Note: the PDK is modified. The flow below ran on ASAP7 with modified .lib files, in which the cells' delays, pin capacitances and power were randomly rescaled. The results are therefore not those of the original ASAP7. The other PDK files (.lef, .gds, wire RC) are unchanged.

File: src/rtl/chess_layout_reader.sv
// Snapshots the flat chess layout on Start and streams one square code per valid/ready
// transfer (index 0 first), counting non-empty squares; Done pulses once after the last transfer.
module chess_layout_reader #(
    parameter int                     CHESS_SQUARES = 64,
    parameter int                     SQUARE_WIDTH  = 8,
    parameter int                     MATRIX_WIDTH  = CHESS_SQUARES * SQUARE_WIDTH,
    parameter int                     INDEX_WIDTH   = 6,
    parameter logic [SQUARE_WIDTH-1:0] EMPTY_CODE   = '0
) (
    input  logic                    clock,
    input  logic                    resetApp,
    input  logic [MATRIX_WIDTH-1:0] Layout,
    input  logic                    Start,
    input  logic                    SqReady,
    output logic                    SqValid,
    output logic [INDEX_WIDTH-1:0]  SqIndex,
    output logic [SQUARE_WIDTH-1:0] SqCode,
    output logic                    SqLast,
    output logic                    Busy,
    output logic                    Done,
    output logic [INDEX_WIDTH:0]    PieceCount
);

    typedef enum logic [1:0] {
        IDLE   = 2'd0,
        STREAM = 2'd1,
        DONE   = 2'd2
    } state_t;

    localparam logic [INDEX_WIDTH-1:0] LAST_IDX = INDEX_WIDTH'(CHESS_SQUARES - 1);

    state_t                  state_q, state_d;
    logic [MATRIX_WIDTH-1:0] snap_q, snap_d;
    logic [INDEX_WIDTH-1:0]  idx_q, idx_d;
    logic [INDEX_WIDTH:0]    cnt_q, cnt_d;
    logic [SQUARE_WIDTH-1:0] cur_code;

    assign cur_code = snap_q[idx_q * SQUARE_WIDTH +: SQUARE_WIDTH];

    always_comb begin
        state_d = state_q;
        snap_d  = snap_q;
        idx_d   = idx_q;
        cnt_d   = cnt_q;
        case (state_q)
            IDLE: begin
                if (Start) begin
                    snap_d  = Layout;
                    idx_d   = '0;
                    cnt_d   = '0;
                    state_d = STREAM;
                end
            end
            STREAM: begin
                // SqValid is constant high here, so SqReady alone marks a transfer.
                if (SqReady) begin
                    if (cur_code != EMPTY_CODE) begin
                        cnt_d = cnt_q + 1'b1;
                    end
                    if (idx_q == LAST_IDX) begin
                        idx_d   = '0;
                        state_d = DONE;
                    end else begin
                        idx_d = idx_q + 1'b1;
                    end
                end
            end
            DONE: begin
                state_d = IDLE;
            end
            default: begin
                state_d = IDLE;
            end
        endcase
    end

    always_ff @(posedge clock or posedge resetApp) begin
        if (resetApp) begin
            state_q <= IDLE;
            snap_q  <= '0;
            idx_q   <= '0;
            cnt_q   <= '0;
        end else begin
            state_q <= state_d;
            snap_q  <= snap_d;
            idx_q   <= idx_d;
            cnt_q   <= cnt_d;
        end
    end

    // Code is gated so the bus reads zero outside a scan, not a stale snapshot byte.
    assign SqValid    = (state_q == STREAM);
    assign Busy       = (state_q == STREAM);
    assign Done       = (state_q == DONE);
    assign SqIndex    = idx_q;
    assign SqCode     = SqValid ? cur_code : '0;
    assign SqLast     = SqValid && (idx_q == LAST_IDX);
    assign PieceCount = cnt_q;

endmodule
File: config.mk
export PLATFORM = asap7
export DESIGN_NAME = chess_layout_reader
export DESIGN_NICKNAME = d
export VERILOG_FILES = /design/src/rtl/chess_layout_reader.sv
export SDC_FILE = /design/constraint.sdc
export NUM_CORES = 1
export LEC_CHECK = 0
export ABC_AREA = 0
export BUFFER_PORTS_ARGS = -buffer_cell BUFx2_ASAP7_75t_R
export CAP_MARGIN = 20
export CELL_PAD_IN_SITES_DETAIL_PLACEMENT = 1
export CELL_PAD_IN_SITES_GLOBAL_PLACEMENT = 1
export CORE_MARGIN = 2
export CORE_UTILIZATION = 50
export CORNER = WC
export CTS_CLUSTER_DIAMETER = 40
export CTS_CLUSTER_SIZE = 30
export DETAILED_ROUTE_END_ITERATION = 10
export GPL_TIMING_DRIVEN = 0
export PLACE_DENSITY = 0.89
export REMOVE_ABC_BUFFERS = 1
export SLEW_MARGIN = 5
export SYNTH_ARGS = -nofsm -noshare
export SYNTH_HDL_FRONTEND = slang
export SYNTH_SLANG_ARGS = --single-unit
export WC_NLDM_LIB_FILES = /design/modified/asap7sc7p5t_AO_RVT_SS_nldm_211120.lib /design/modified/asap7sc7p5t_INVBUF_RVT_SS_nldm_220122.lib /design/modified/asap7sc7p5t_OA_RVT_SS_nldm_211120.lib /design/modified/asap7sc7p5t_SIMPLE_RVT_SS_nldm_211120.lib /design/modified/asap7sc7p5t_SEQ_RVT_SS_nldm_220123.lib
File: constraint.sdc
# times in ps, capacitances in fF
create_clock -name clock -period 3590 [get_ports clock]
set_input_delay 179.5 -clock clock [delete_from_list [all_inputs] [get_ports clock]]
set_output_delay 179.5 -clock clock [all_outputs]
set_load 2 [all_outputs]
File: asap7_excerpts/config.mk
# Excerpt of asap7/config.mk
# A value set with ?= is a default, which the design's own settings replace.
export DONT_USE_CELLS          = *x1p*_ASAP7* *xp*_ASAP7*
export DONT_USE_CELLS          += SDF* ICG*
export PLACE_DENSITY ?= 0.60
export MIN_ROUTING_LAYER       ?= M2
export MIN_CLK_ROUTING_LAYER   ?= M4
export MAX_ROUTING_LAYER       ?= M7
File: asap7_excerpts/tech.lef
# Excerpt of asap7/lef/asap7_tech_1x_201209.lef
LAYER M1
  TYPE ROUTING ;
  DIRECTION VERTICAL ;
  PITCH 0.036 ;
  WIDTH 0.018 ;
END M1
LAYER M2
  TYPE ROUTING ;
  DIRECTION HORIZONTAL ;
  WIDTH 0.018 ;
  PITCH 0.045 0.036 ;
END M2
LAYER M3
  TYPE ROUTING ;
  DIRECTION VERTICAL ;
  PITCH 0.036 ;
  WIDTH 0.018 ;
END M3
LAYER M4
  TYPE ROUTING ;
  DIRECTION HORIZONTAL ;
  PITCH 0.048 ;
  WIDTH 0.024 ;
END M4
LAYER M5
  TYPE ROUTING ;
  DIRECTION VERTICAL ;
  PITCH 0.048 ;
  WIDTH 0.024 ;
END M5
LAYER M6
  TYPE ROUTING ;
  DIRECTION HORIZONTAL ;
  PITCH 0.064 ;
  WIDTH 0.032 ;
END M6
LAYER M7
  TYPE ROUTING ;
  DIRECTION VERTICAL ;
  PITCH 0.064 ;
  WIDTH 0.032 ;
  TYPE ROUTING ;
  DIRECTION VERTICAL ;
END M7
# Excerpt of asap7/lef/asap7sc7p5t_28_R_1x_220121a.lef
SITE asap7sc7p5t
  CLASS CORE ;
  SIZE 0.054 BY 0.270 ;
END asap7sc7p5t
File: asap7_excerpts/setRC.tcl
# Excerpt of asap7/setRC.tcl
# kohm/um and fF/um, for estimates until the routed wires are extracted.
set_layer_rc -layer M2 -resistance 4.62311E-02 -capacitance 1.84542E-01
set_layer_rc -layer M3 -resistance 3.63251E-02 -capacitance 1.53955E-01
set_layer_rc -layer M4 -resistance 2.03083E-02 -capacitance 1.89434E-01
set_layer_rc -layer M5 -resistance 1.93005E-02 -capacitance 1.71593E-01
set_layer_rc -layer M6 -resistance 1.18619E-02 -capacitance 1.76146E-01
set_layer_rc -layer M7 -resistance 1.25311E-02 -capacitance 1.47030E-01
set_wire_rc -signal -resistance 3.23151E-02 -capacitance 1.73323E-01
set_wire_rc -clock -resistance 5.13971E-02 -capacitance 1.44549E-01
File: asap7_excerpts/modified/cells.lib
/* Modified .lib (not the original ASAP7 values) */
/* Excerpt of the modified library that the flow read. It holds, for a selection of cell families,
   the type with the most total area after synthesis of the first run. Some cells of the worst setup
   path after synthesis of the first run are included. Delay tables are given for some arcs of that
   path, cut to the rows and columns near its slews and loads. Where several tables fit an arc's
   edges, the slowest sets its delay; tables that set no delay on this path are left out. The other
   tables are samples, cut to their first index points. All files have the units and conditions of
   the first. Everything else is left out. */
/* /design/modified/asap7sc7p5t_AO_RVT_SS_nldm_211120.lib (modified) */
library (asap7sc7p5t_AO_RVT_SS_nldm_211120) {
  delay_model : table_lookup;
  capacitive_load_unit (1,ff);
  leakage_power_unit : "1pW";
  time_unit : "1ps";
  voltage_unit : "1V";
  input_threshold_pct_fall : 50;
  input_threshold_pct_rise : 50;
  nom_voltage : 0.63;
  output_threshold_pct_fall : 50;
  output_threshold_pct_rise : 50;
  slew_lower_threshold_pct_fall : 10;
  slew_lower_threshold_pct_rise : 10;
  slew_upper_threshold_pct_fall : 90;
  slew_upper_threshold_pct_rise : 90;
  lu_table_template (delay_template_7x7_x1) {
    variable_1 : input_net_transition;
    variable_2 : total_output_net_capacitance;
  }
  cell (AO21x1_ASAP7_75t_R) {
    area : 0.08748;
    leakage_power () {
      value : 1994.46;
    }
    pin (Y) {
      direction : output;
      function : "(A1 * A2) + (B)";
      max_capacitance : 46.08;
    }
    pin (A1) {
      direction : input;
      capacitance : 0.473346;
    }
    pin (A2) {
      direction : input;
      capacitance : 0.485992;
    }
    pin (B) {
      direction : input;
      capacitance : 0.48681;
    }
  }
  cell (AO33x2_ASAP7_75t_R) {
    area : 0.1458;
    pin (Y) {
      direction : output;
      function : "(A1 * A2 * A3) + (B1 * B2 * B3)";
      max_capacitance : 92.16;
      timing () {
        related_pin : "B2";
        timing_sense : positive_unate;
        timing_type : combinational;
        when : "(A1 * A2 * !A3 * B1 * B3)";
        cell_fall (delay_template_7x7_x1) {
          index_1 ("5, 10, 20, 40");
          index_2 ("1.44, 2.88, 5.76");
          values ( \
            "67.9888, 75.5455, 87.357", \
            "69.5232, 77.0699, 88.8727", \
            "72.6532, 80.2115, 92.0178", \
            "79.4015, 86.9617, 98.7429" \
          );
        }
      }
    }
    pin (A1) {
      direction : input;
      capacitance : 0.420585;
    }
    pin (A2) {
      direction : input;
      capacitance : 0.363468;
    }
    pin (A3) {
      direction : input;
      capacitance : 0.394473;
    }
    pin (B1) {
      direction : input;
      capacitance : 0.450938;
    }
    pin (B2) {
      direction : input;
      capacitance : 0.397802;
    }
    pin (B3) {
      direction : input;
      capacitance : 0.416882;
    }
  }
}
/* /design/modified/asap7sc7p5t_INVBUF_RVT_SS_nldm_220122.lib (modified) */
library (asap7sc7p5t_INVBUF_RVT_SS_nldm_211120) {
  lu_table_template (delay_template_7x7_x1) {
    variable_1 : input_net_transition;
    variable_2 : total_output_net_capacitance;
  }
  cell (BUFx2_ASAP7_75t_R) {
    area : 0.0729;
    leakage_power () {
      value : 3338.04;
    }
    pin (Y) {
      direction : output;
      function : "A";
      max_capacitance : 92.16;
    }
    pin (A) {
      direction : input;
      capacitance : 0.36468;
    }
  }
  cell (BUFx3_ASAP7_75t_R) {
    area : 0.08748;
    pin (Y) {
      direction : output;
      function : "A";
      max_capacitance : 92.16;
      timing () {
        related_pin : "A";
        timing_sense : positive_unate;
        timing_type : combinational;
        cell_fall (delay_template_7x7_x1) {
          index_1 ("10, 20, 40, 80");
          index_2 ("1.44, 2.88, 5.76, 11.52");
          values ( \
            "17.7094, 19.9784, 23.7574, 30.4523", \
            "20.1579, 22.4291, 26.2174, 32.9178", \
            "24.8163, 27.0702, 30.8727, 37.5705", \
            "31.9147, 34.3848, 38.3538, 45.2011" \
          );
        }
      }
    }
    pin (A) {
      direction : input;
      capacitance : 0.423149;
    }
  }
  cell (INVx1_ASAP7_75t_R) {
    area : 0.04374;
    leakage_power () {
      value : 982.95;
    }
    pin (Y) {
      direction : output;
      function : "!A";
      max_capacitance : 46.08;
      timing () {
        related_pin : "A";
        timing_sense : negative_unate;
        timing_type : combinational;
        cell_rise (delay_template_7x7_x1) {
          index_1 ("5, 10, 20");
          index_2 ("0.72, 1.44");
          values ( \
            "7.2533, 10.675", \
            "8.54502, 11.9903", \
            "11.1033, 14.621" \
          );
        }
      }
    }
    pin (A) {
      direction : input;
      capacitance : 0.54404;
    }
  }
}
/* /design/modified/asap7sc7p5t_OA_RVT_SS_nldm_211120.lib (modified) */
library (asap7sc7p5t_OA_RVT_SS_nldm_211120) {
  lu_table_template (delay_template_7x7_x1) {
    variable_1 : input_net_transition;
    variable_2 : total_output_net_capacitance;
  }
  power_lut_template (power_template_7x7_x1) {
    variable_1 : input_transition_time;
    variable_2 : total_output_net_capacitance;
  }
  cell (OA211x2_ASAP7_75t_R) {
    area : 0.11664;
    pin (Y) {
      direction : output;
      function : "(A1 * B * C) + (A2 * B * C)";
      max_capacitance : 92.16;
      timing () {
        related_pin : "C";
        timing_sense : positive_unate;
        timing_type : combinational;
        when : "(A1 * A2 * B)";
        cell_fall (delay_template_7x7_x1) {
          index_1 ("10, 20, 40");
          index_2 ("1.44, 2.88");
          values ( \
            "62.5781, 69.488", \
            "66.2814, 73.2027", \
            "74.4465, 81.3289" \
          );
        }
      }
    }
    pin (A1) {
      direction : input;
      capacitance : 0.380115;
    }
    pin (A2) {
      direction : input;
      capacitance : 0.404379;
    }
    pin (B) {
      direction : input;
      capacitance : 0.306551;
    }
    pin (C) {
      direction : input;
      capacitance : 0.315131;
    }
  }
  cell (OA21x2_ASAP7_75t_R) {
    area : 0.10206;
    leakage_power () {
      value : 4492.22;
    }
    pin (Y) {
      direction : output;
      function : "(A1 * B) + (A2 * B)";
      max_capacitance : 92.16;
      internal_power () {
        related_pin : "B";
        when : "(!A1 * A2)";
        rise_power (power_template_7x7_x1) {
          index_1 ("5, 10");
          index_2 ("1.44, 2.88, 5.76");
          values ( \
            "0.0963578, 0.100591, 0.104534", \
            "0.0950096, 0.0990934, 0.103105" \
          );
        }
      }
    }
    pin (A1) {
      direction : input;
      capacitance : 0.430924;
    }
    pin (A2) {
      direction : input;
      capacitance : 0.456056;
    }
    pin (B) {
      direction : input;
      capacitance : 0.446551;
    }
  }
}
/* /design/modified/asap7sc7p5t_SIMPLE_RVT_SS_nldm_211120.lib (modified) */
library (asap7sc7p5t_SIMPLE_RVT_SS_nldm_211120) {
  lu_table_template (delay_template_7x7_x1) {
    variable_1 : input_net_transition;
    variable_2 : total_output_net_capacitance;
  }
  power_lut_template (power_template_7x7_x1) {
    variable_1 : input_transition_time;
    variable_2 : total_output_net_capacitance;
  }
  cell (AND2x2_ASAP7_75t_R) {
    area : 0.08748;
    leakage_power () {
      value : 4065.23;
    }
    pin (Y) {
      direction : output;
      function : "(A * B)";
      max_capacitance : 92.16;
      timing () {
        related_pin : "B";
        timing_sense : positive_unate;
        timing_type : combinational;
        cell_fall (delay_template_7x7_x1) {
          index_1 ("10, 20, 40");
          index_2 ("1.44, 2.88, 5.76");
          values ( \
            "36.1601, 41.8039, 51.356", \
            "40.4503, 46.0913, 55.6652", \
            "49.0918, 54.6294, 64.0948" \
          );
        }
      }
    }
    pin (A) {
      direction : input;
      capacitance : 0.344572;
    }
    pin (B) {
      direction : input;
      capacitance : 0.377599;
    }
  }
  cell (NAND2x1_ASAP7_75t_R) {
    area : 0.08748;
    leakage_power () {
      value : 1132.09;
    }
    pin (Y) {
      direction : output;
      function : "(!A) + (!B)";
      max_capacitance : 46.08;
      timing () {
        related_pin : "A";
        timing_sense : negative_unate;
        timing_type : combinational;
        cell_rise (delay_template_7x7_x1) {
          index_1 ("5, 10");
          index_2 ("0.72, 1.44, 2.88");
          values ( \
            "10.5673, 13.9181, 20.4784", \
            "11.7281, 15.1076, 21.6952" \
          );
        }
      }
      internal_power () {
        related_pin : "B";
        rise_power (power_template_7x7_x1) {
          index_1 ("5, 10");
          index_2 ("0.72, 1.44");
          values ( \
            "0.114577, 0.118161", \
            "0.109871, 0.114359" \
          );
        }
      }
    }
    pin (A) {
      direction : input;
      capacitance : 0.934148;
    }
    pin (B) {
      direction : input;
      capacitance : 0.933688;
    }
  }
  cell (NOR2x1_ASAP7_75t_R) {
    area : 0.08748;
    leakage_power () {
      value : 2596.86;
    }
    pin (Y) {
      direction : output;
      function : "(!A * !B)";
      max_capacitance : 46.08;
      timing () {
        related_pin : "A";
        timing_sense : negative_unate;
        timing_type : combinational;
        cell_rise (delay_template_7x7_x1) {
          index_1 ("5, 10, 20");
          index_2 ("0.72, 1.44");
          values ( \
            "12.6897, 16.9213", \
            "14.1749, 18.4379", \
            "16.746, 21.0408" \
          );
        }
      }
    }
    pin (A) {
      direction : input;
      capacitance : 0.789772;
    }
    pin (B) {
      direction : input;
      capacitance : 0.802749;
    }
  }
  cell (OR3x1_ASAP7_75t_R) {
    area : 0.08748;
    leakage_power () {
      value : 1826.64;
    }
    pin (Y) {
      direction : output;
      function : "(A) + (B) + (C)";
      max_capacitance : 46.08;
      timing () {
        related_pin : "B";
        timing_sense : positive_unate;
        timing_type : combinational;
        cell_fall (delay_template_7x7_x1) {
          index_1 ("10, 20, 40, 80");
          index_2 ("0.72, 1.44, 2.88");
          values ( \
            "54.8322, 61.7803, 73.1499", \
            "57.4804, 64.4356, 75.8114", \
            "62.9645, 69.9381, 81.2655", \
            "72.4128, 79.6667, 91.3996" \
          );
        }
      }
    }
    pin (A) {
      direction : input;
      capacitance : 0.450327;
    }
    pin (B) {
      direction : input;
      capacitance : 0.41894;
    }
    pin (C) {
      direction : input;
      capacitance : 0.419368;
    }
  }
  cell (TIEHIx1_ASAP7_75t_R) {
    area : 0.04374;
    leakage_power () {
      value : 1.57993;
    }
    pin (H) {
      direction : output;
      function : "1";
    }
  }
  cell (XNOR2x2_ASAP7_75t_R) {
    area : 0.16038;
    leakage_power () {
      value : 5543.13;
    }
    pin (Y) {
      direction : output;
      function : "(A * B) + (!A * !B)";
      max_capacitance : 92.16;
      timing () {
        related_pin : "A";
        timing_sense : positive_unate;
        timing_type : combinational;
        when : "B";
        cell_rise (delay_template_7x7_x1) {
          index_1 ("5, 10, 20");
          index_2 ("1.44, 2.88, 5.76");
          values ( \
            "36.7375, 43.5174, 55.232", \
            "38.2622, 45.0445, 56.7601", \
            "41.2671, 48.037, 59.7563" \
          );
        }
      }
    }
    pin (A) {
      direction : input;
      capacitance : 0.748819;
    }
    pin (B) {
      direction : input;
      capacitance : 0.712797;
    }
  }
}
/* /design/modified/asap7sc7p5t_SEQ_RVT_SS_nldm_220123.lib (modified) */
library (asap7sc7p5t_SEQ_RVT_SS_nldm_220123) {
  lu_table_template (delay_template_7x7) {
    variable_1 : input_net_transition;
    variable_2 : total_output_net_capacitance;
  }
  power_lut_template (passive_power_template_7x1) {
    variable_1 : input_transition_time;
  }
  cell (DFFASRHQNx1_ASAP7_75t_R) {
    area : 0.37908;
    leakage_power () {
      value : 4124.52;
    }
    pin (QN) {
      direction : output;
      function : "IQN";
      max_capacitance : 46.08;
      timing () {
        related_pin : "CLK";
        timing_sense : non_unate;
        timing_type : rising_edge;
        cell_fall (delay_template_7x7) {
          index_1 ("5, 10");
          index_2 ("1.44, 2.88");
          values ( \
            "113.02, 130.906", \
            "115.355, 133.245" \
          );
        }
      }
    }
    pin (CLK) {
      direction : input;
      capacitance : 0.342846;
      internal_power () {
        when : "(!D * !RESETN * !SETN * !QN)";
        rise_power (passive_power_template_7x1) {
          index_1 ("5, 10, 20");
          values ( \
            "0.161324, 0.160129, 0.158237" \
          );
        }
      }
    }
    pin (D) {
      direction : input;
      capacitance : 0.416971;
    }
    pin (RESETN) {
      direction : input;
      capacitance : 0.55618;
    }
    pin (SETN) {
      direction : input;
      capacitance : 0.810864;
    }
    ff (IQN,IQNN) {
      clear : "!SETN";
      clocked_on : "CLK";
      next_state : "!D";
      preset : "!RESETN";
    }
  }
}
Results with the modified .lib:
* Cells and area after synthesis of the first run, for the excerpt's cell types
Instances and area:
- DFFASRHQNx1 | count 527, area of all instances 199.775 um^2
- NAND2x1 | count 647, area of all instances 56.600 um^2
- OA21x2 | count 529, area of all instances 53.990 um^2
- BUFx2 | count 206, area of all instances 15.017 um^2
- OA211x2 | count 128, area of all instances 14.930 um^2
- AO21x1 | count 151, area of all instances 13.209 um^2
- AND2x2 | count 141, area of all instances 12.335 um^2
- INVx1 | count 138, area of all instances 6.036 um^2
- OR3x1 | count 48, area of all instances 4.199 um^2
- BUFx3 | count 13, area of all instances 1.137 um^2
- NOR2x1 | count 7, area of all instances 0.612 um^2
- AO33x2 | count 4, area of all instances 0.583 um^2
- XNOR2x2 | count 1, area of all instances 0.160 um^2
- TIEHIx1 | count 1, area of all instances 0.044 um^2
- other types (27) | count 163, area of all instances 21.593 um^2
- all cells | count 2704, area of all instances 400.221 um^2

* Worst setup path after synthesis of the first run, arc by arc
Ideal clock, no wire load.
Launch: path kind register to output, clock arrival at the launching flip-flop 0.0 ps
Arcs:
- DFFASRHQNx1 | pins CLK->QN, transitions rise->fall, input transition 0.0 ps, load 2.53 fF, arc delay 124.2 ps
- BUFx3 | pins A->Y, transitions fall->fall, input transition 71.1 ps, load 3.84 fF, arc delay 34.1 ps
- BUFx3 | pins A->Y, transitions fall->fall, input transition 15.1 ps, load 7.35 fF, arc delay 26.9 ps
- BUFx2 | pins A->Y, transitions fall->fall, input transition 21.1 ps, load 3.31 fF, arc delay 26.2 ps
- OA211x2 | pins C->Y, transitions fall->fall, input transition 16.0 ps, load 0.42 fF, arc delay 59.9 ps
- OR3x1 | pins C->Y, transitions fall->fall, input transition 21.2 ps, load 0.39 fF, arc delay 55.4 ps
- AO33x2 | pins B2->Y, transitions fall->fall, input transition 19.6 ps, load 0.42 fF, arc delay 67.2 ps
- OR3x1 | pins B->Y, transitions fall->fall, input transition 22.4 ps, load 0.44 fF, arc delay 55.4 ps
- OA21x2 | pins B->Y, transitions fall->fall, input transition 20.5 ps, load 1.80 fF, arc delay 34.8 ps
- AND2x2 | pins B->Y, transitions fall->fall, input transition 21.6 ps, load 2.00 fF, arc delay 43.4 ps
End of the path: arrival time 527.6 ps, required time 3410.5 ps, setup slack 2882.9 ps

Results with the modified .lib:
==> results_dict.tcl, run 1 <==
set metrics [dict create \
    cts.clk_slew.worst_paths_ps 18 \
    ys_warn_count 1 \
    run_status "complete, no violations" \
    postCtsSetupRepairBufs 0 \
    die_x_um 32.3 \
    vias 29700 \
    finalNetCount 4219 \
    h-tree-depth 1 \
    dp_hpwl_um 8920 \
    grt_util_all_layers_pct 12.8 \
    placed_cells_incl_taps 3939 \
    diodes 0 \
    drt-wirelength-per-cell_um 2.90 \
    drt_first_iter_violations 811 \
    power_density_nw_per_um2 1250 \
    detail-route-antenna-nets 0 \
    worstRegToRegCells 12 \
    global_placement_routability_congestion 0.562 \
    synth_comb_area_leader "compound AO/OA/AOI/OAI gates" \
    stdcell_count 3963 \
    first_global_vias 27500 \
    synthXorXnorAreaFrac_pct 0.0401 \
    vias_per_cell 7.51 \
    register_area_um2 200 \
    synth_seq_area_share_pct 49.9 \
    floorplan.rows 104 \
    setup.reg_to_reg.worst_slack_ps 2608 \
    drv_cap 0 \
    cellLeakagePower_nw 7180 \
    slew_violations 0 \
    drcViolationCount 0 \
    grt_pass1_wl_um 16700 \
    fp.dieArea_um2 1040 \
    globalRoute.totalOverflow 0 \
    synth-seq-cells 527 \
    synth_adder_area_share_pct 0 \
    simple_gate_area_share_of_the_yosys_netlist_pct 19.7 \
    cts_made_buffers 21 \
    postSynthCellCount 2704 \
    worst_ir_drop_vdd_mv 0.562 \
    cts-root-buf "BUFx8_ASAP7_75t_R" \
    avgSynthCellArea_um2 0.148 \
    path_max_fanout 37 \
    timing.setup.critical_path_class "flip-flop to output pin" \
    synth.lib_cells_used.distinct 41 \
    timing.clock.skew_ps 10.4 \
    fin_hold_ws_ps 84.8 \
    cts_hold_buffers 0 \
    slew_headroom_pct 32.5 \
    worstSkewPairLatency_ps 84 \
    period_minus_slack_ps 1067 \
    place_ws_ps 2624 \
    synthesis.area_um2 400 \
    number_of_hold_violations_in_the_final_report 0 \
    max-clock-path-buffers 3 \
    cp-end-kind "output pin" \
    finalWorstSetupSlack_ps 2523 \
    tightestPinTransition_ps 216 \
    cp_data_arrival_time_ps 887 \
    worstPathRequired_ps 3411 \
    kind_of_start_point_of_the_critical_path "flip-flop" \
    die-height_um 32.3 \
    setup_violations 0 \
    drt-total-wl_um 11500 \
    postCtsResizedCells 0 \
    tritoncts_clock_tree "built" \
    fillers 5758 \
    grt_start_max_net_pins 61 \
    finalCritPeriodShare_pct 29.7 \
    clock_sink_count 527 \
    unrepaired_setup_endpoints_after_global_routing "false" \
    total_power_uw 614 \
    core_area_um2 792 \
    synth_compound_gate_area_share_pct 24.5 \
    max_freq_mhz 937 \
    io_pins 541 \
    layout-area-overhead-vs-synth_pct 22.4 \
    io_buffers 540 \
    multi_input_comb_area_um2 177 \
    firstDrtPassIters 4 \
    layout-drive-gt1-share_pct 41.6 \
    initial_utilization_pct 50.6 \
    worst_hold_path_type "input pin to asynchronous set/reset pin" \
]
-- sequential cells by signal, summed over array words and instances (netlist names) --
register    flops
PieceCount      7
state_q         2
snap_q        512
SqIndex         6
-- where the power goes --
part / switching [mW] / total [mW] / internal [mW]
Combinational: 0.140 / 0.310 / 0.165
Sequential: 0.0497 / 0.237 / 0.186
Clock: 0.0360 / 0.0657 / 0.0294
Total: 0.226 / 0.614 / 0.381
-- per-stage QoR --
step	utilization (%)	TNS [ps]	cell area, um2
final	61.9	0	490
after global routing	61.9	0	490
after floorplan	-	-425347	406
after detailed placement	61.0	0	483
after global placement	57.2	-881579	453
after CTS	61.9	0	490
-- worst max-delay path, stage by stage (launching register included) --
cell	delay, ps
DFFASRHQNx1_ASAP7_75t_R	138
BUFx6f_ASAP7_75t_R	33
BUFx6f_ASAP7_75t_R	19
BUFx6f_ASAP7_75t_R	19
INVx1_ASAP7_75t_R	68
AND2x4_ASAP7_75t_R	120
OA211x2_ASAP7_75t_R	111
OR5x1_ASAP7_75t_R	92
AO21x1_ASAP7_75t_R	41
OA211x2_ASAP7_75t_R	68
AND2x2_ASAP7_75t_R	41
BUFx2_ASAP7_75t_R	26
-- cells by family (layout without fill, tap and decap cells) --
logic type | count (synthesis) | count (layout)
DFF | 527 | 527
other | 1 | 527
xor gates and xnor gates | 1 | 1
and+or+nand+nor | 893 | 893
AOI/OAI and AO/OA | 917 | 917
buffers and inverters | 365 | 837
-- metal layers --
| metal | track usage, % | wire length, um | up-vias |
|---|---|---|---|
| M1 | - | - | 10500 |
| M2 | 26.5 | 3570 | 16700 |
| M3 | 25.7 | 5480 | 2086 |
| M4 | 5.40 | 1580 | 404 |
| M5 | 5.38 | 874 | 4 |
| M6 | 0 | 0 | 0 |
| M7 | 0 | 0 | - |
-- path summary, 6_finish.rpt --
| check | endpoint | start |
|---|---|---|
| worst max-delay path | SqCode[2] | SqIndex[2] |
| max in group asynchronous | snap_q[235] | resetApp |
| worst max register to register | PieceCount[0] | SqIndex[1] |
| min in group clock | snap_q[192] | snap_q[192] |
| worst min register to register | snap_q[192] | snap_q[192] |
| worst min-delay path | snap_q[351] | resetApp |
-- synth_stat cells --
cell | instances | area (um2)
AOI21x1_ASAP7_75t_R | 2 | 0.233
NAND3x1_ASAP7_75t_R | 3 | 0.481
AO32x1_ASAP7_75t_R | 8 | 0.933
OA211x2_ASAP7_75t_R | 128 | 14.9
BUFx4f_ASAP7_75t_R | 4 | 0.467
AND2x4_ASAP7_75t_R | 1 | 0.146
OR3x1_ASAP7_75t_R | 48 | 4.20
AOI211x1_ASAP7_75t_R | 2 | 0.350
DFFASRHQNx1_ASAP7_75t_R | 527 | 200
AO21x2_ASAP7_75t_R | 2 | 0.204
OA21x2_ASAP7_75t_R | 529 | 54.0
AND4x1_ASAP7_75t_R | 4 | 0.408
AOI221x1_ASAP7_75t_R | 5 | 1.02
OR4x1_ASAP7_75t_R | 7 | 0.714
AO31x2_ASAP7_75t_R | 1 | 0.233
AOI22x1_ASAP7_75t_R | 4 | 0.583
OR2x2_ASAP7_75t_R | 10 | 0.875
XNOR2x2_ASAP7_75t_R | 1 | 0.160
OA22x2_ASAP7_75t_R | 4 | 0.583
BUFx6f_ASAP7_75t_R | 2 | 0.292
OAI22x1_ASAP7_75t_R | 6 | 0.875
TIEHIx1_ASAP7_75t_R | 1 | 0.0437
AND3x1_ASAP7_75t_R | 17 | 1.49
BUFx3_ASAP7_75t_R | 13 | 1.14
AO33x2_ASAP7_75t_R | 4 | 0.583
OA33x2_ASAP7_75t_R | 2 | 0.292
INVx1_ASAP7_75t_R | 138 | 6.04
AO221x1_ASAP7_75t_R | 24 | 3.50
NOR3x1_ASAP7_75t_R | 2 | 0.321
OR5x1_ASAP7_75t_R | 5 | 0.583
NOR2x1_ASAP7_75t_R | 7 | 0.612
AO22x1_ASAP7_75t_R | 16 | 2.10
NAND2x1_ASAP7_75t_R | 647 | 56.6
NOR2x2_ASAP7_75t_R | 1 | 0.146
OA31x2_ASAP7_75t_R | 1 | 0.219
AND2x2_ASAP7_75t_R | 141 | 12.3
OAI21x1_ASAP7_75t_R | 15 | 1.75
AO21x1_ASAP7_75t_R | 151 | 13.2
BUFx12f_ASAP7_75t_R | 2 | 0.525
AO222x2_ASAP7_75t_R | 13 | 2.27
BUFx2_ASAP7_75t_R | 206 | 15.0
-- cells in the final DEF (no fill, tap or decap), types with 2 or more instances in the layout --
cell / count
NAND2x1_ASAP7_75t_R: 647
BUFx2_ASAP7_75t_R: 540
OA21x2_ASAP7_75t_R: 529
DFFASRHQNx1_ASAP7_75t_R: 527
TIEHIx1_ASAP7_75t_R: 527
AO21x1_ASAP7_75t_R: 151
AND2x2_ASAP7_75t_R: 141
INVx1_ASAP7_75t_R: 135
OA211x2_ASAP7_75t_R: 128
BUFx6f_ASAP7_75t_R: 76
BUFx16f_ASAP7_75t_R: 72
OR3x1_ASAP7_75t_R: 48
AO221x1_ASAP7_75t_R: 24
AND3x1_ASAP7_75t_R: 17
AO22x1_ASAP7_75t_R: 16
OAI21x1_ASAP7_75t_R: 15
AO222x2_ASAP7_75t_R: 13
OR2x2_ASAP7_75t_R: 10
AO32x1_ASAP7_75t_R: 8
NOR2x1_ASAP7_75t_R: 7
OR4x1_ASAP7_75t_R: 7
BUFx12f_ASAP7_75t_R: 7
OAI22x1_ASAP7_75t_R: 6
OR5x1_ASAP7_75t_R: 5
AOI221x1_ASAP7_75t_R: 5
OA22x2_ASAP7_75t_R: 4
AO33x2_ASAP7_75t_R: 4
AND4x1_ASAP7_75t_R: 4
AOI22x1_ASAP7_75t_R: 4
BUFx8_ASAP7_75t_R: 3
AOI211x1_ASAP7_75t_R: 2
OA33x2_ASAP7_75t_R: 2
AOI21x1_ASAP7_75t_R: 2
NAND3x1_ASAP7_75t_R: 2
NOR3x1_ASAP7_75t_R: 2
AO21x2_ASAP7_75t_R: 2
INVx4_ASAP7_75t_R: 2
-- layout make-up --
class | count | share of cell area, %
Sequential cell | 527 | 40.8
Multi-Input combinational cell | 1811 | 36.1
Timing Repair Buffer | 677 | 14.2
Tie cell | 527 | 4.71
Tap cell | 261 | 1.55
Clock buffer | 21 | 1.29
Inverter | 138 | 1.25
Clock inverter | 1 | 0.0655
(Power assumes the default switching activity.)
==> run 2: changes to the inputs <==
Settings changed: CORE_UTILIZATION 50 to 42, PLACE_DENSITY 0.89 to 0.8.
Clock period 3590 ps to 865 ps, I/O delays scaled along.
Results with the modified .lib:
==> run 2 against run 1 <==
  * Clock-buffer cell count stayed put
  * Critical path depth is 1 higher
  * Non-clock buffer count is 949 higher
  * Clock power grew to 4.3 times the previous value
  * Wire length is 34% higher
  * Core utilization is 2.1 points lower
  * Sequential power grew to 4.2 times the previous value
  * Sequential cell count stayed put
  * Worst setup slack worse by 2500 ps
  * Sequential share of layout area is 5.2 points lower
  * Final cell count is 25% higher
  * Combinational power grew to 4.5 times the previous value
  * Critical endpoint is now PieceCount[2]
==> results_dict.tcl, run 2 (synthesis results as in run 1) <==
set metrics [dict create \
    min_path_cells 3 \
    fp.dieArea_um2 1220 \
    power.combinational.fraction_pct 52.4 \
    max-clock-path-buffers 3 \
    run_status "complete, no violations" \
    unrepaired_setup_endpoints_after_global_routing "false" \
    power_frac_clock_pct 10.5 \
    clock_sink_count 527 \
    number_of_hold_violations_in_the_final_report 0 \
    drt-wirelength-per-cell_um 3.11 \
    worstSkewPairLatency_ps 87 \
    vias_per_cell 7.39 \
    fillers 6874 \
    placed_cells_incl_taps 3967 \
    grt_util_all_layers_pct 13.6 \
    largest_register_by_flop_count "snap_q" \
    slew_violations 0 \
    worst_ir_drop_vdd_mv 2.11 \
    sequential_group_share_of_total_power_pct 37.1 \
    grt_use_m2_pct 28.2 \
    drt_first_iter_violations 915 \
    layout-area-overhead-vs-synth_pct 40.3 \
    timing.setup.critical_path_class "flip-flop to flip-flop" \
    first_global_vias 33200 \
    core_area_um2 939 \
    finalCritPeriodShare_pct 95.8 \
    globalRoute.totalOverflow 0 \
    place_ws_ps -119 \
    cp_data_arrival_time_ps 870 \
    vias 36500 \
    detailed_place.area_um2 485 \
    stdcell_count 4935 \
    timing.critical_path.slowest_stage_cell "DFFASRHQNx1_ASAP7_75t_R" \
    global_placement_routability_congestion 0.570 \
    grt_start_max_net_pins 55 \
    globalRoute.busiestLayer "M3" \
    drv_cap 0 \
    detail-route-antenna-nets 0 \
    die_x_um 34.9 \
    drt-total-wl_um 15400 \
    finalNetCount 5169 \
    slew_headroom_pct 40.8 \
    total_power_mw 2.68 \
    initial_utilization_pct 42.6 \
    worst_hold_path_type "input pin to flip-flop" \
    cellLeakagePower_nw 8870 \
    worst-path-buf-inv 4 \
    worstRegToRegCells 12 \
    cts-root-buf "BUFx8_ASAP7_75t_R" \
    tightestPinTransition_ps 189 \
    critical_path_cell_count 12 \
    internal-power_mw 1.64 \
    drcViolationCount 0 \
    layout-drive-gt1-share_pct 53.6 \
    floorplan.rows 113 \
    timing.clock.skew_ps 12.5 \
    die-height_um 34.9 \
    worst_path_dominant_cell_family "compound AO/OA/AOI/OAI gates" \
    use_m3_pct 29.3 \
    power_density_nw_per_um2 4780 \
    switching_share_pct 38.7 \
    grt_util_m4_pct 4.37 \
    finalWorstSetupSlack_ps 36.4 \
    cts.clk_slew.worst_paths_ps 24 \
    critical_path.max_stage_delay_ps 165 \
    layout_common_cells "1,478 x BUFx2_ASAP7_75t_R, 647 x NAND2x1_ASAP7_75t_R, 529 x OA21x2_ASAP7_75t_R" \
    final.setup.tns_ps 0 \
    kind_of_start_point_of_the_critical_path "flip-flop" \
    crit_path_frequent_cell "BUFx16f_ASAP7_75t_R" \
    cts_made_buffers 21 \
    postLayoutCoreUtil_pct 59.8 \
    dp_hpwl_um 9080 \
    period_minus_slack_ps 829 \
    io_buffers 540 \
    diodes 0 \
    largest_register_ff_count 512 \
    h-tree-depth 1 \
    grt_pass1_wl_um 20800 \
    cp-end-kind "flip-flop" \
    max_freq_mhz 1210 \
    crit_chain "BUFx6f -> INVx2 -> BUFx16f -> BUFx16f -> AND2x2 -> OA21x2 -> OA31x2 -> OA22x2 -> OR5x1 -> NOR3x1 -> AO221x1 -> AO32x1" \
    path_max_fanout 15 \
    total_switching_power_mw 1.04 \
    setup_violations 0 \
    io_pins 541 \
    design_area_um2 562 \
    worstPathRequired_ps 906 \
    layout_commonest_cell "BUFx2_ASAP7_75t_R" \
    firstDrtPassIters 4 \
    tritoncts_clock_tree "built" \
    fin_hold_ws_ps 1.60 \
]
==> run 2: cell count changes in the layout (fill, tap and decap cells not counted), sizes merged <==
| cell | delta |
|---|---|
| BUF | +949 |
| AND2 | +1 |
==> run 2: worst min-delay path, stage by stage <==
cell,delay (ps)
BUFx2_ASAP7_75t_R,15
BUFx2_ASAP7_75t_R,18
OA21x2_ASAP7_75t_R,37
==> run 2: power by group through the flow <==
stage	clock network [mW]	registers, mW	logic (mW)
2_1_floorplan	0	1.01	1.00
3_3_place_gp	0	0.999	1.13
3_5_place_dp	0	0.985	1.27
4_1_cts	0.279	0.979	1.34
5_1_grt	0.295	1.01	1.47
6_report	0.281	0.994	1.41
==> run 2: routing by layer <==
layer	vias to the layer above	wire length (um)	part of all wire, %
M1	12400	-	-
M2	20400	4650	30
M3	3160	7990	52
M4	508	1840	12
M5	8	874	5.7
M6	2	2	0.013
M7	-	8	0.052
==> run 2: worst paths after layout <==
path / from / endpoint / slack, ps
setup / recovery: SqIndex[3] / PieceCount[2] / 36
hold / removal: Layout[72] / snap_q[72] / 2
setup reg to reg: SqIndex[3] / PieceCount[2] / 36
hold reg to reg: snap_q[65] / snap_q[65] / 112
max in group asynchronous: resetApp / snap_q[451] / 654
min in group asynchronous: resetApp / snap_q[368] / 14
==> run 2: timing repair <==
item                                    CTS  global route
hold buffers                            799           139
endpoints found under the hold margin   625           110
setup buffers                             3             2
endpoints found under the setup margin   11             7
gates cloned                              1             0
pin swaps                                 1             0
gates resized for setup                   3             0
==> run 2: layout make-up <==
type	instances	area, um2	area share [%]
Timing Repair Buffer	1626	140	25.0
Tie cell	527	23.1	4.11
Clock inverter	1	0.321	0.0571
Sequential cell	527	200	35.6
Clock buffer	21	6.30	1.12
Multi-Input combinational cell	1812	177	31.6
Inverter	138	6.17	1.10
Tap cell	283	8.25	1.47
==> run 3: changes to the inputs <==
Settings changed: CORE_ASPECT_RATIO from default to 0.7.
Results with the modified .lib:
==> run 3 against run 2 <==
  * Register-to-register slack got worse by 19 ps
  * Hold slack improved by 0.43 ps
  * Clock-buffer cell count unchanged
  * Via count increased by 0.50%
  * Highest routed layer is now M5
  * Critical path depth increased by 6
  * Die area increased by 0.32%
  * Critical path type unchanged
  * Sequential share of layout area decreased by 0.093 points
  * First-iteration DRC count increased by 0.55%
  * Combinational power about the same
  * Global-route usage decreased by 0.20 points
==> results_dict.tcl, run 3 (synthesis results as in run 1) <==
set metrics [dict create \
    run_status "complete, no violations" \
    timing.critical_path.slowest_stage_cell "DFFASRHQNx1_ASAP7_75t_R" \
    cp_data_arrival_time_ps 914 \
    tritoncts_clock_tree "built" \
    drt-wirelength-per-cell_um 3.12 \
    cp-end-kind "flip-flop" \
    initial_utilization_pct 42.4 \
    total_power_mw 2.70 \
    core_area_um2 945 \
    layout_commonest_cell "BUFx2_ASAP7_75t_R" \
    firstDrtPassIters 4 \
    worst_path_dominant_cell_family "compound AO/OA/AOI/OAI gates" \
    vias 36700 \
    total_switching_power_mw 1.04 \
    drt_first_iter_violations 920 \
    power_frac_clock_pct 10.4 \
    timing.clock.skew_ps 10.2 \
    worst-path-buf-inv 10 \
    grt_util_all_layers_pct 13.4 \
    global_placement_routability_congestion 0.565 \
    die_x_um 40.9 \
    cts_made_buffers 21 \
    globalRoute.totalOverflow 0 \
    setup_violations 0 \
    unrepaired_setup_endpoints_after_global_routing "false" \
    vias_per_cell 7.45 \
    slew_headroom_pct 45.9 \
    fin_hold_ws_ps 2.03 \
    worst_ir_drop_vdd_mv 1.85 \
    largest_register_ff_count 512 \
    design_area_um2 563 \
    m3_length_um 8230 \
    finalNetCount 5198 \
    cts-root-buf "BUFx8_ASAP7_75t_R" \
    diodes 0 \
    max_freq_mhz 1180 \
    crit_chain "BUFx6f -> BUFx6f -> BUFx6f -> BUFx6f -> BUFx6f -> BUFx6f -> BUFx6f -> AND2x2 -> BUFx12f -> BUFx12f -> AO222x2 -> OA21x2 -> OA211x2 -> OR5x1 -> BUFx6f -> OR3x1 -> OA211x2 -> AO21x2" \
    register_area_um2 200 \
    worstSkewPairLatency_ps 83 \
    drcViolationCount 0 \
    switching_share_pct 38.6 \
    largest_register_by_flop_count "snap_q" \
    critical_path.max_stage_delay_ps 110 \
    power.combinational.fraction_pct 52.7 \
    number_of_hold_violations_in_the_final_report 0 \
    cellLeakagePower_nw 8950 \
    fp.dieArea_um2 1220 \
    layout-drive-gt1-share_pct 53.9 \
    drt-total-wl_um 15300 \
    io_pins 541 \
    finalCritPeriodShare_pct 98.0 \
    path_max_fanout 14 \
    floorplan.rows 95 \
    cts.clk_slew.worst_paths_ps 27 \
    detailed_place.area_um2 484 \
    slew_violations 0 \
    detail-route-antenna-nets 0 \
    io_buffers 540 \
    max-clock-path-buffers 3 \
    sequential_group_share_of_total_power_pct 36.9 \
    multi_input_comb_area_um2 177 \
    crit_path_frequent_cell "BUFx6f_ASAP7_75t_R" \
    first_global_vias 33000 \
    timing.setup.critical_path_class "flip-flop to flip-flop" \
    clock_sink_count 527 \
    drv_cap 0 \
    grt_start_max_net_pins 59 \
    route.layer.m2.wl_um 4520 \
    die-height_um 29.8 \
    fillers 6866 \
    layout-area-overhead-vs-synth_pct 40.7 \
    grt_pass1_wl_um 20500 \
    top_layer_used "M5" \
    dp_hpwl_um 9040 \
    final.setup.tns_ps 0 \
    worstPathRequired_ps 932 \
    h-tree-depth 1 \
    routed_wl_m4_um 1790 \
    internal-power_mw 1.65 \
    layout_common_cells "1,500 x BUFx2_ASAP7_75t_R, 647 x NAND2x1_ASAP7_75t_R, 529 x OA21x2_ASAP7_75t_R" \
    kind_of_start_point_of_the_critical_path "flip-flop" \
    period_minus_slack_ps 848 \
    tightestPinTransition_ps 173 \
    power_density_nw_per_um2 4800 \
    worst_hold_path_type "input pin to flip-flop" \
]
run 3: cell count changes in the layout (fill, tap and decap cells not counted), sizes merged:
| cell | before | now |
|---|---|---|
| BUF | 1647 | 1676 |
run 3: cell type report:
| cell class | count | area share [%] |
|---|---|---|
| clock inverters | 1 | 0.0570 |
| tie cells | 527 | 4.09 |
| multi-input cells | 1812 | 31.5 |
| repair buffers | 1655 | 25.4 |
| inverters | 138 | 1.10 |
| flip-flops and latches | 527 | 35.5 |
| clock buffers | 21 | 1.12 |
| well taps | 238 | 1.23 |
run 3: through the flow:
| step | worst slack [ps] | util, % | instances |
|---|---|---|---|
| after detailed placement | -139 | 51.3 | 3923 |
| after global placement | -5571 | 47.9 | 3781 |
| final | 17.4 | 59.6 | 4919 |
| after global routing | 2.10 | 59.6 | 4919 |
| after floorplan | -4289 | - | 3003 |
| after CTS | 3.11 | 58.2 | 4743 |
run 3: power groups by stage:
stage | Clock [mW] | Combinational (mW) | Sequential, mW
after detailed placement | 0 | 1.28 | 0.986
final | 0.281 | 1.43 | 0.997
after global routing | 0.294 | 1.48 | 1.01
after floorplan | 0 | 1.00 | 1.01
after CTS | 0.278 | 1.35 | 0.980
after global placement | 0 | 1.13 | 1.00
run 3: routing by layer:
layer  vias to the layer above  GRT usage, %
M1                       12500             -
M2                       20500          27.3
M3                        3067          29.9
M4                         586          3.71
M5                           0          3.92
M6                           0             0
M7                           -             0
run 3: repair_timing:
| action | in CTS | in global routing |
|---|---|---|
| endpoints found under the setup margin | 15 | 8 |
| hold buffers | 791 | 169 |
| setup buffers | 6 | 5 |
| pin swaps | 3 | 11 |
| endpoints found under the hold margin | 615 | 132 |
| gates resized for setup | 5 | 3 |
| cloned | 1 | 0 |
run 3: tightest hold or removal path, stage by stage:
cell	delay, ps
BUFx2_ASAP7_75t_R	15
BUFx2_ASAP7_75t_R	19
OA21x2_ASAP7_75t_R	38
run 3: worst paths after layout:
check                            startpoint       endpoint  slack, ps  depth (start not counted)
worst max-delay path             SqIndex[1]  PieceCount[0]         17                         18
worst min-delay path            Layout[411]    snap_q[411]          2                          3
worst max register to register   SqIndex[1]  PieceCount[0]         17                         18
worst min register to register  snap_q[192]    snap_q[192]        111                          2
max in group asynchronous          resetApp    snap_q[475]        608                         11
min in group asynchronous          resetApp    snap_q[367]         14                          6
